### config.mk
export PLATFORM = asap7
export DESIGN_NAME = fft_input_loader
export DESIGN_NICKNAME = d
export VERILOG_FILES = /design/src/rtl/fft_pkg.sv /design/src/rtl/fft_bank_map.sv /design/src/rtl/fft_input_loader.sv
export SDC_FILE = /design/constraint.sdc
export NUM_CORES = 1
export LEC_CHECK = 0
export BUFFER_PORTS_ARGS = -buffer_cell BUFx2_ASAP7_75t_R
export CAP_MARGIN = 20
export CORE_MARGIN = 1
export CORE_UTILIZATION = 35
export CORNER = WC
export CTS_CLUSTER_DIAMETER = 40
export DETAILED_ROUTE_END_ITERATION = 6
export PLACE_DENSITY = 0.65
export SYNTH_ARGS = -nofsm -noshare
export SYNTH_HDL_FRONTEND = slang
export SYNTH_HIERARCHICAL = 1
export SYNTH_MINIMUM_KEEP_SIZE = 0
export SYNTH_SLANG_ARGS = --single-unit
### constraint.sdc
# times in ps, capacitances in fF
create_clock -name iCLK -period 1138 [get_ports iCLK]
set_input_delay 341.4 -clock iCLK [delete_from_list [all_inputs] [get_ports iCLK]]
set_output_delay 341.4 -clock iCLK [all_outputs]
set_load 10 [all_outputs]
### src/rtl/fft_pkg.sv
// Shared constants, loader state type and the radix-4 digit-sum bank mapping
// used by the FFT input loader and the read-side address generation.
package fft_pkg;

   localparam int unsigned FftLog2N = 11;
   localparam int unsigned FftAw    = FftLog2N - 2;
   localparam int unsigned FftDw    = 16;

   typedef enum logic [1:0] {
      StLoad,
      StFlush,
      StFull
   } loader_state_e;

   // Sum of base-4 digits mod 4; an odd top bit lands in its own digit because the
   // caller zero-extends the index.
   function automatic logic [1:0] digit_sum_bank(input logic [31:0] idx);
      logic [1:0] sum;
      sum = 2'd0;
      for (int j = 0; j < 16; j++) begin
         sum = sum + idx[2*j +: 2];
      end
      return sum;
   endfunction

endpackage

### src/rtl/fft_bank_map.sv
// Combinational index -> {bank, address} for conflict-free radix-4 bank layout.
module fft_bank_map
   import fft_pkg::*;
#(
   parameter int unsigned LOG2N = FftLog2N,
   parameter int unsigned AW    = LOG2N - 2
) (
   input  logic [LOG2N-1:0] idx_i,
   output logic [1:0]       bank_o,
   output logic [AW-1:0]    addr_o
);

   logic [31:0] idx_ext;

   assign idx_ext = 32'(idx_i);
   assign bank_o  = digit_sum_bank(idx_ext);
   assign addr_o  = idx_i[LOG2N-1:2];

endmodule

### src/rtl/fft_input_loader.sv
// Loads one frame of N complex samples into 4 RE/IM banks, then holds until released.
// Optional FFT_BITREV_EN: bit-reverse the sample index before bank mapping.
module fft_input_loader
   import fft_pkg::*;
#(
   parameter int unsigned LOG2N = FftLog2N,
   parameter int unsigned DW    = FftDw,
   parameter int unsigned AW    = LOG2N - 2
) (
   input  logic             iCLK,
   input  logic             iRESET,
   input  logic             iVALID,
   input  logic [DW-1:0]    iDATA_RE,
   input  logic [DW-1:0]    iDATA_IM,
   output logic             oREADY,
   input  logic             iRELEASE,
   output logic             oFULL,
   output logic [LOG2N-1:0] oCOUNT,
   output logic [DW-1:0]    oDATA_RE_0,
   output logic [DW-1:0]    oDATA_RE_1,
   output logic [DW-1:0]    oDATA_RE_2,
   output logic [DW-1:0]    oDATA_RE_3,
   output logic [DW-1:0]    oDATA_IM_0,
   output logic [DW-1:0]    oDATA_IM_1,
   output logic [DW-1:0]    oDATA_IM_2,
   output logic [DW-1:0]    oDATA_IM_3,
   output logic [AW-1:0]    oADDR_WR_0,
   output logic [AW-1:0]    oADDR_WR_1,
   output logic [AW-1:0]    oADDR_WR_2,
   output logic [AW-1:0]    oADDR_WR_3,
   output logic             oWE_0,
   output logic             oWE_1,
   output logic             oWE_2,
   output logic             oWE_3
);

   loader_state_e    state_q, state_d;
   logic [LOG2N-1:0] count_q, count_d;
   logic [LOG2N-1:0] map_idx;
   logic [1:0]       bank;
   logic [AW-1:0]    bank_addr;
   logic [AW-1:0]    addr_q, addr_d;
   logic [3:0]       we_q, we_d;
   logic [DW-1:0]    re_q, re_d;
   logic [DW-1:0]    im_q, im_d;
   logic             accept;
   logic             last;

   assign oREADY = (state_q == StLoad);
   assign accept = iVALID & oREADY;
   assign last   = (count_q == {LOG2N{1'b1}});

`ifdef FFT_BITREV_EN
   always_comb begin
      map_idx = '0;
      for (int b = 0; b < int'(LOG2N); b++) begin
         map_idx[b] = count_q[int'(LOG2N) - 1 - b];
      end
   end
`else
   assign map_idx = count_q;
`endif

   fft_bank_map #(
      .LOG2N (LOG2N),
      .AW    (AW)
   ) u_bank_map (
      .idx_i  (map_idx),
      .bank_o (bank),
      .addr_o (bank_addr)
   );

   always_comb begin
      state_d = state_q;
      count_d = count_q;
      we_d    = '0;
      addr_d  = addr_q;
      re_d    = re_q;
      im_d    = im_q;
      unique case (state_q)
         StLoad: begin
            if (accept) begin
               count_d = count_q + {{(LOG2N-1){1'b0}}, 1'b1};
               we_d    = 4'b0001 << bank;
               addr_d  = bank_addr;
               re_d    = iDATA_RE;
               im_d    = iDATA_IM;
               if (last) begin
                  state_d = StFlush;
               end
            end
         end
         StFlush: begin
            state_d = StFull;
         end
         StFull: begin
            if (iRELEASE) begin
               state_d = StLoad;
               count_d = '0;
            end
         end
         default: begin
            state_d = StLoad;
         end
      endcase
   end

   always_ff @(posedge iCLK or negedge iRESET) begin
      if (!iRESET) begin
         state_q <= StLoad;
         count_q <= '0;
         we_q    <= '0;
         addr_q  <= '0;
         re_q    <= '0;
         im_q    <= '0;
      end else begin
         state_q <= state_d;
         count_q <= count_d;
         we_q    <= we_d;
         addr_q  <= addr_d;
         re_q    <= re_d;
         im_q    <= im_d;
      end
   end

   assign oFULL      = (state_q == StFull);
   assign oCOUNT     = count_q;
   assign oWE_0      = we_q[0];
   assign oWE_1      = we_q[1];
   assign oWE_2      = we_q[2];
   assign oWE_3      = we_q[3];
   assign oADDR_WR_0 = addr_q;
   assign oADDR_WR_1 = addr_q;
   assign oADDR_WR_2 = addr_q;
   assign oADDR_WR_3 = addr_q;
   assign oDATA_RE_0 = re_q;
   assign oDATA_RE_1 = re_q;
   assign oDATA_RE_2 = re_q;
   assign oDATA_RE_3 = re_q;
   assign oDATA_IM_0 = im_q;
   assign oDATA_IM_1 = im_q;
   assign oDATA_IM_2 = im_q;
   assign oDATA_IM_3 = im_q;

endmodule

==> impl_metrics.py, run 1 <==
metrics = {
    "synth": {
        "synth-main-ff-cell": "DFFASRHQNx1",
        "ys_ff_latch": 58,
        "syn_area_per_cell_sq_um": 0.120,
        "netlist_area_sq_um": 50.3,
        "yosys_warnings": 33,
        "async_flop_share_pct": 100,
        "yosysTopAreaCell": "DFFASRHQNx1",
        "synth_top_area_share_pct": 43.7,
        "seq_area_frac_synth_pct": 43.7,
        "netlist_top_cells_area": "DFFASRHQNx1 (44%), BUFx2 (20%), AO21x1 (8.0%)",
        "synth.distinct_cells": 31,
        "syn_inst": 418,
    },
    "place": {
        "placed_area_sq_um": 60.5,
        "hpwl_um": 882,
        "io_buffers": 216,
        "routabilityCongestion": 0.545,
    },
    "detailed_routing": {
        "drtIter0Drc": 80,
        "final_antenna_net_count": 0,
        "drt-total-wl_um": 1100,
        "wl_per_cell_um": 1.69,
        "routed_via_density": 5.54,
        "vias": 3616,
        "route.detailed.drc": 0,
        "dr.pass1.iters": 2,
    },
    "clock_network": {
        "clk_latency_ps": 87,
        "cts_sinks": 58,
        "cts_resized": 0,
        "cts_root_buf": "BUFx4",
        "postCtsHoldBufs": 0,
        "cts-htree-levels": 3,
        "numCtsBuffers": 9,
        "post-cts-setup-buffers": 0,
        "clockBufferDepth": 2,
        "cts_tree": "built",
        "path_clk_slew_ps": 30,
    },
    "global_route": {
        "first_global_vias": 3476,
        "grt_max_degree": 31,
        "grt_use_total_pct": 6.87,
        "overflow": 0,
        "grt_pass1_wl_um": 1700,
    },
    "worst_setup_path": {
        "crit_chain": "INVx1 > AND2x2 > BUFx2",
        "r2r-end": "we_q[0]",
        "path_buf_inv": 2,
        "start_kind": "register",
        "crit_family": "flip-flops",
        "reg2reg_depth": 11,
        "crit_arrival_ps": 366,
        "worstReg2RegStart": "oCOUNT[2]",
        "crit_fanout": 7,
        "crit_type": "reg2out",
        "critPathMaxStageDelay_ps": 126,
        "r2r_slack_ps": 471,
        "cp.depth": 3,
        "worst_ep_required_time_ps": 797,
        "endpoint_kind": "primary output",
        "critPathSlowestCell": "DFFASRHQNx1",
    },
    "timing": {
        "holdWs_ps": 110,
        "fin_crit_ps": 708,
        "timing.fmax_mhz": 1410,
        "max-slew-margin-rel_pct": 17.7,
        "post-route-period-util_pct": 62.2,
        "setup_viol": 0,
        "final-hold-violation-count": 0,
        "worst_pin_slew_ps": 263,
        "slew_viol_final": 0,
        "rsz0062_at_grt": "no",
        "skew_ps": 6.31,
        "tns_ps": 0,
    },
    "outcome": {
        "outcome": "completed",
    },
    "die": {
        "die_h_um": 14.0,
        "start_util_pct": 35.4,
        "core-area_sq_um": 142,
        "dieArea_sq_um": 195,
        "num_rows": 44,
        "io_pins": 217,
        "die_w_um": 14.0,
    },
    "cells_and_area": {
        "syn2layout_area_growth_pct": 23.8,
        "design_area_sq_um": 62.2,
        "diodes": 0,
        "drive_above_1_share_pct": 52.7,
        "fin_nets": 598,
    },
    "min_path": {
        "hp-class": "reg2reg",
        "hold_path_end": "oCOUNT[10]",
        "holdCritStartpoint": "oCOUNT[10]",
        "min_path_cells": 1,
    },
    "power_and_ir_drop": {
        "ir_drop_v": 0.000883,
        "p_leak_nw": 623,
        "power_density_nw_per_um2": 4050,
    },
    "run": {
        "drv_cap": 0,
    },
}
area by class of cell:
type	count	area (sq um)
Timing Repair Buffer	219	16.0
Tie cell	58	2.54
Tap cell	88	2.57
Inverter	70	3.11
Multi-Input combinational cell	144	14.3
Clock buffer	15	1.62
Clock inverter	1	0.0729
Fill cell	750	79.6
Sequential cell	58	22.0
cells by family after synthesis:
| family | share of synthesized area, % |
|---|---|
| adder cells (fa/ha/maj) | 0.812 |
| buffers and inverters | 27.6 |
| AND/OR/NAND/NOR | 14.4 |
| other | 0.0870 |
| AO/OA/AOI/OAI | 9.89 |
| XOR/XNOR | 3.37 |
| flip-flops | 43.7 |
sequential cells by signal, summed over array words and instances, names as in the netlist:
| name | flops |
|---|---|
| oDATA_IM_0 | 16 |
| oDATA_RE_0 | 16 |
| oCOUNT | 11 |
| oADDR_WR_0 | 9 |
| we_q | 4 |
| state_q | 2 |
cells in the mapped netlist (3+ instances only):
library cell	instances
OR2x2	3
BUFx2	136
INVx2	3
OR3x1	8
INVx1	67
XNOR2x1	6
AND3x1	11
AO21x1	46
DFFASRHQNx1	58
BUFx3	7
AND2x2	45
XNOR2x2	3
report_power, final:
| part | total (mW) | internal [mW] | leakage, nW | switching (mW) |
|---|---|---|---|---|
| clock | 0.0363 | 0.0197 | 28.2 | 0.0165 |
| sequential | 0.0535 | 0.0489 | 133 | 0.00451 |
| combinational | 0.162 | 0.0442 | 462 | 0.118 |
| total | 0.252 | 0.113 | 623 | 0.139 |
worst register-to-register path: stages (launching register included):
cell	delay (ps)
DFFASRHQNx1	112
INVx1	50
INVx1	35
FAx1	72
INVx1	27
FAx1	124
NAND2x2	45
XNOR2x1	44
XNOR2x1	40
XNOR2x1	28
OR3x1	47
INVx1	15
metrics by stage:
step                cells  power (mW)  util (%)  worst slack, ps
global route          653       0.261      43.9              415
global placement      637       0.217      42.7              384
CTS                   653       0.254      43.9              427
detailed placement    637       0.217      42.7              371
finish                653       0.252      43.9              430
floorplan             475       0.203         -              426
per-layer routing:
metal	wire length [um]	part of all wire [%]	track usage, %
M2	401	36	14.6
M3	463	42	12.0
M4	146	13	3.90
M5	91	8.3	3.58
M6	0	0	0
M7	0	0	0
how the worst max path moves through the flow:
stage               startpoint   endpoint  slack, ps
floorplan            oCOUNT[2]    we_q[2]        426
global placement        iVALID  oCOUNT[5]        384
detailed placement      iVALID  oCOUNT[5]        371
CTS                 state_q[1]      oFULL        427
global route        state_q[1]      oFULL        415
finish              state_q[1]      oFULL        430
layout by cell type, fill, tap and decap left out:
cell / count
OAI21x1: 1
OR3x1: 8
INVx3: 1
OR4x1: 2
BUFx10: 2
NAND2x2: 1
OA211x2: 1
XNOR2x1: 6
AND3x2: 1
AND3x1: 11
INVx2: 3
AOI21x1: 1
OA21x2: 2
OR2x2: 3
AOI211x1: 1
FAx1: 2
TIEHIx1: 58
OR4x2: 2
XOR2x2: 1
NAND2x1: 1
INVx1: 67
BUFx3: 1
BUFx2: 222
DFFASRHQNx1: 58
BUFx4: 9
AO21x1: 46
NAND3x1: 1
AND2x2: 45
AND5x1: 2
XNOR2x2: 3
OR5x1: 2
OA31x2: 1
Power figures use the tool's default switching activity.
==> inputs of run 2 (changes only) <==
ABC_AREA = 1   (was not set)
PLACE_DENSITY = 0.67   (was 0.65)
clock period = 590 ps   (was 1138 ps; I/O delays follow)
==> run 2 against run 1 <==
  * Clock power grew 110%
  * Highest routed layer unchanged
  * Critical path depth is 10 higher
  * Via count grew 2.3%
  * Sequential power increased by 100%
  * Clock skew shrank 0.99 ps
  * Global-route usage fell by 0.44 points
  * Combinational power up 120%
  * Worst setup slack got worse by 410 ps
==> impl_metrics.py, run 2 <==
metrics = {
    "detailed_routing": {
        "vias": 3700,
        "route.detailed.drc": 0,
        "routed_via_density": 5.37,
        "final_antenna_net_count": 0,
        "drtIter0Drc": 89,
        "wl_per_cell_um": 1.57,
        "dr.pass1.iters": 3,
        "drt-total-wl_um": 1080,
    },
    "timing": {
        "fin_crit_ps": 569,
        "final-hold-violation-count": 0,
        "slew_viol_final": 0,
        "max-slew-margin-rel_pct": 22.2,
        "skew_ps": 5.32,
        "worst_slack_ps": 20.9,
        "post-route-period-util_pct": 96.5,
        "rsz0062_at_grt": "no",
        "setup_viol": 0,
        "worst_pin_slew_ps": 249,
        "timing.fmax_mhz": 1760,
        "tns_ps": 0,
        "holdWs_ps": 91.0,
    },
    "synth": {
        "synth.most_common_cell": "BUFx2",
        "netlist_top_cells_area": "DFFASRHQNx1 (42%), BUFx2 (19%), NOR2x1 (8.8%)",
        "ys_ff_latch": 58,
        "synth_comb_area_leader": "buffers and inverters",
        "seq_area_frac_synth_pct": 41.6,
        "synth-main-ff-cell": "DFFASRHQNx1",
        "netlist_area_sq_um": 52.9,
        "yosys_warnings": 33,
        "synth_top_area_share_pct": 41.6,
        "async_flop_share_pct": 100,
        "synth-compound-area-share_pct": 11.7,
        "syn_inst": 437,
        "synth_fa_ha_area_share_pct": 0.772,
        "synth_simple_gate_area_share_pct": 17.2,
        "synth_commonest_cells": "BUFx2 (136), INVx1 (68), DFFASRHQNx1 (58), NOR2x1 (53), AO21x1 (47)",
        "synth_xor_area_share_pct": 2.51,
        "yosysTopAreaCell": "DFFASRHQNx1",
        "synth.distinct_cells": 26,
        "syn_area_per_cell_sq_um": 0.121,
    },
    "power_and_ir_drop": {
        "ir_drop_v": 0.00188,
        "p_leak_nw": 656,
        "finalPower_uw": 539,
        "power_density_nw_per_um2": 8130,
    },
    "place": {
        "hpwl_um": 900,
        "place_ws_ps": -2.00,
        "routabilityCongestion": 0.547,
        "io_buffers": 216,
        "dp.cells": 670,
    },
    "cells_and_area": {
        "diodes": 0,
        "layout.cells.non_filler": 689,
        "fillCellCount": 778,
        "fin_nets": 632,
        "syn2layout_area_growth_pct": 25.5,
        "layout_common_cells": "BUFx2 (229), INVx1 (63), DFFASRHQNx1 (58), TIEHIx1 (58), NOR2x1 (53)",
        "mostFrequentLayoutCell": "BUFx2",
        "drive_above_1_share_pct": 45.7,
    },
    "min_path": {
        "hold_path_end": "oCOUNT[3]",
        "hp-class": "reg2reg",
        "min_path_cells": 1,
        "holdCritStartpoint": "oCOUNT[3]",
    },
    "clock_network": {
        "clk_latency_ps": 89,
        "numCtsBuffers": 9,
        "cts_tree": "built",
        "clockBufferDepth": 2,
        "cts_root_buf": "BUFx4",
        "cts_sinks": 58,
        "postCtsHoldBufs": 0,
        "cts-htree-levels": 3,
        "path_clk_slew_ps": 30,
    },
    "die": {
        "io_pins": 217,
        "num_rows": 45,
        "core-area_sq_um": 149,
        "die_h_um": 14.3,
        "die_w_um": 14.3,
        "start_util_pct": 35.5,
        "dieArea_sq_um": 204,
    },
    "worst_setup_path": {
        "crit_fanout": 4,
        "crit_arrival_ps": 628,
        "crit_type": "reg2reg",
        "r2r_slack_ps": 21,
        "endpoint_kind": "register",
        "reg2reg_depth": 13,
        "crit_chain": "INVx3 > INVx2 > FAx1 > INVx1 > FAx1 > BUFx3 > NAND2x2 > NOR2x1 > OAI21x1 > NAND2x1 > XOR2x1 > INVx1 > AND3x1",
        "r2r-end": "we_q[0]",
        "critPathSlowestCell": "DFFASRHQNx1",
        "start_kind": "register",
        "crit_family": "adder cells",
        "path_buf_inv": 5,
        "worst_ep_required_time_ps": 649,
        "critPathMaxStageDelay_ps": 106,
        "worstReg2RegStart": "oCOUNT[6]",
    },
    "global_route": {
        "first_global_vias": 3654,
        "grt_max_degree": 55,
        "grt_use_total_pct": 6.43,
        "grt_pass1_wl_um": 1710,
        "overflow": 0,
    },
    "run": {
        "drv_cap": 0,
    },
    "outcome": {
        "outcome": "completed",
    },
}
## run 2: kinds of logic (layout without fill, tap and decap cells)
logic type	count (synthesis)	after routing
AO/OA/AOI/OAI	65	65
XOR/XNOR	8	8
adder cells (fa/ha/maj)	2	2
buffers and inverters	212	317
flip-flops	58	58
other	1	58
AND/OR/NAND/NOR	91	91
## run 2: how the worst max path moves through the flow
| stage | from | to | slack (ps) | cells after the start |
|---|---|---|---|---|
| 2_1_floorplan | oCOUNT[2] | we_q[0] | -134 | 12 |
| 3_3_place_gp | oCOUNT[0] | we_q[0] | 24 | 13 |
| 3_5_place_dp | oCOUNT[0] | we_q[1] | -2 | 13 |
| 4_1_cts | oCOUNT[0] | we_q[1] | 1 | 13 |
| 5_1_grt | oCOUNT[6] | we_q[1] | 0.5 | 13 |
| 6_report | oCOUNT[6] | we_q[0] | 21 | 13 |
## run 2: metrics by stage
step / util, % / cell area (sq um)
floorplan: - / 55.5
global placement: 43.1 / 64.2
detailed placement: 43.1 / 64.2
CTS: 44.4 / 66.2
global route: 44.5 / 66.3
finish: 44.5 / 66.3
## run 2: power by group
| part | leakage (nW) | total [mW] | switching (mW) | internal [mW] |
|---|---|---|---|---|
| clock | 33.7 | 0.0776 | 0.0314 | 0.0462 |
| sequential | 136 | 0.108 | 0.0121 | 0.0961 |
| combinational | 486 | 0.353 | 0.252 | 0.100 |
| total | 656 | 0.539 | 0.296 | 0.243 |
## run 2: area by class of cell
type / instances / area [sq um] / share of cell area, %
clock buffers: 16 / 1.92 / 2.90
inverters: 70 / 3.22 / 4.86
multi-input cells: 166 / 17.0 / 25.6
flip-flops and latches: 58 / 22.0 / 33.1
well taps: 90 / 2.62 / 3.96
tie cells: 58 / 2.54 / 3.82
repair buffers: 231 / 17.0 / 25.7
## run 2: per-layer routing
layer / part of all wire (%) / track usage, % / wire, um
M3: 44 / 11.6 / 478
M2: 35 / 12.5 / 383
M7: 0 / 0 / 0
M6: 0 / 0 / 0
M4: 11 / 3.19 / 116
M5: 9.7 / 4.64 / 105
## run 2: timing repair
| action | CTS | global route |
|---|---|---|
| pin swaps | 0 | 2 |
| gates resized for setup | 0 | 1 |
| setup buffers | 1 | 2 |
| endpoints found under the setup margin | 2 | 2 |
==> inputs of run 3 (changes only) <==
clock period = 500 ps   (was 590 ps; I/O delays follow)
==> run 3 against run 2 <==
  * The flow now finishes with violations (setup timing)
  * Combinational power is 21% higher
  * Largest power group unchanged
  * Design area hardly changed
  * Hold slack worse by 21 ps
  * Non-clock buffer count is 5 higher
  * Largest cell class unchanged
  * Total power is 16% higher
==> impl_metrics.py, run 3 (synthesis gave the netlist of run 2 again) <==
metrics = {
    "place": {
        "routabilityCongestion": 0.545,
        "io_buffers": 216,
        "hpwl_um": 901,
        "dp.cells": 675,
    },
    "worst_setup_path": {
        "start_kind": "register",
        "reg2reg_depth": 13,
        "crit_fanout": 4,
        "worst_ep_required_time_ps": 559,
        "crit_chain": "INVx3 > INVx2 > FAx1 > INVx1 > FAx1 > BUFx3 > NAND2x2 > NOR2x1 > OAI21x1 > NAND2x1 > XOR2x1 > INVx1 > AND3x1",
        "cp.depth": 13,
        "crit_family": "adder cells",
        "crit_arrival_ps": 614,
        "r2r_slack_ps": -56,
        "crit_type": "reg2reg",
        "critPathSlowestCell": "DFFASRHQNx1",
        "worstReg2RegStart": "oCOUNT[6]",
        "critPathMaxStageDelay_ps": 106,
        "endpoint_kind": "register",
        "path_buf_inv": 5,
        "r2r-end": "we_q[0]",
    },
    "detailed_routing": {
        "drt-total-wl_um": 1070,
        "final_antenna_net_count": 0,
        "drtIter0Drc": 80,
        "m2_length_um": 378,
        "wl_m3_um": 477,
        "route.m4.wl_um": 118,
        "route.detailed.drc": 0,
        "wl_per_cell_um": 1.55,
        "dr.pass1.iters": 4,
        "vias": 3740,
        "routed_via_density": 5.41,
    },
    "global_route": {
        "grt.m3_usage_pct": 11.5,
        "grt_pass1_wl_um": 1700,
        "grt_max_degree": 35,
        "busiest_layer": "M2",
        "globalRoutem4Util_pct": 3.19,
        "first_global_vias": 3615,
        "grt_use_total_pct": 6.43,
        "overflow": 0,
        "grt_use_m2_pct": 12.8,
    },
    "timing": {
        "max-slew-margin-rel_pct": 55.8,
        "tns_ps": -219,
        "post-route-period-util_pct": 111,
        "holdWs_ps": 70.3,
        "worst_pin_slew_ps": 142,
        "worst_slack_ps": -55.9,
        "rsz0062_at_grt": "yes",
        "slew_viol_final": 0,
        "final-hold-violation-count": 0,
        "fin_crit_ps": 556,
        "skew_ps": 5.32,
        "timing.fmax_mhz": 1800,
        "setup_viol": 4,
    },
    "power_and_ir_drop": {
        "finalPower_uw": 626,
        "power_density_nw_per_um2": 9440,
        "p_leak_nw": 656,
        "ir_drop_v": 0.00211,
    },
    "clock_network": {
        "postCtsHoldBufs": 0,
        "cts_sinks": 58,
        "numCtsBuffers": 9,
        "cts-htree-levels": 3,
        "clk_latency_ps": 88,
        "cts_tree": "built",
        "path_clk_slew_ps": 29,
        "clockBufferDepth": 2,
        "cts_root_buf": "BUFx4",
    },
    "die": {
        "core-area_sq_um": 149,
        "die_h_um": 14.3,
        "die_w_um": 14.3,
        "dieArea_sq_um": 204,
        "num_rows": 45,
        "io_pins": 217,
        "start_util_pct": 35.5,
    },
    "outcome": {
        "violations": "setup timing",
        "outcome": "finished, violations left",
    },
    "min_path": {
        "hp-class": "in2async",
    },
    "cells_and_area": {
        "mostFrequentLayoutCell": "BUFx2",
        "layout_common_cells": "BUFx2 (231), INVx1 (62), DFFASRHQNx1 (58), TIEHIx1 (58), NOR2x1 (53)",
        "drive_above_1_share_pct": 46.1,
        "fin_nets": 637,
        "diodes": 0,
        "layout.cells.non_filler": 691,
        "syn2layout_area_growth_pct": 25.5,
    },
    "run": {
        "drv_cap": 0,
    },
}
-- run 3: cell count changes in the layout (fill, tap and decap cells not counted), sizes merged --
cell	before	now
BUF	247	249
-- run 3: timing repair --
action | 4_1_cts | 5_1_grt
setup buffers | 1 | 2
gates resized for setup | 1 | 1
pin swaps | 2 | 0
endpoints found under the setup margin | 5 | 7
-- run 3: layout make-up --
| cell class | count | area (sq um) |
|---|---|---|
| multi-input combinational | 166 | 17.0 |
| clock buffer | 13 | 1.41 |
| tap | 90 | 2.62 |
| tie | 58 | 2.54 |
| timing repair buffer | 236 | 17.5 |
| inverter | 70 | 3.24 |
| fill | 789 | 82.6 |
| sequential | 58 | 22.0 |
-- run 3: worst max path at each step --
| stage | startpoint | endpoint | slack (ps) |
|---|---|---|---|
| 3_5_place_dp | oCOUNT[0] | we_q[0] | -69 |
| 5_1_grt | oCOUNT[6] | we_q[1] | -77 |
| 2_1_floorplan | oCOUNT[2] | we_q[0] | -224 |
| 6_report | oCOUNT[6] | we_q[0] | -56 |
| 3_3_place_gp | oCOUNT[0] | we_q[0] | -55 |
| 4_1_cts | oCOUNT[6] | we_q[1] | -58 |
-- run 3: per-stage QoR --
stage	setup WS [ps]	cell area, sq um	utilization (%)
CTS	-57.8	66.2	44.4
detailed placement	-68.6	64.7	43.4
global route	-76.9	66.3	44.5
floorplan	-224	55.5	-
global placement	-55.3	64.7	43.4
finish	-55.9	66.3	44.5
-- run 3: power by group --
part / switching, mW / internal [mW]
combinational: 0.300 / 0.126
clock: 0.0339 / 0.0387
sequential: 0.0137 / 0.113
total: 0.348 / 0.278
-- run 3: worst register-to-register path, stage delays in order, from the launching register on --
cell and delay [ps]:
DFFASRHQNx1 106, INVx3 19, INVx2 15, FAx1 64, INVx1 26, FAx1 63, BUFx3 45, NAND2x2 23
NOR2x1 22, OAI21x1 25, NAND2x1 20, XOR2x1 41, INVx1 20, AND3x1 38
-- run 3: routing by layer --
| layer | vias up | share of wire [%] |
|---|---|---|
| M3 | 290 | 44 |
| M2 | 1881 | 35 |
| M6 | 0 | 0 |
| M4 | 136 | 11 |
| M5 | 0 | 9.2 |
| M1 | 1433 | - |
| M7 | - | 0 |
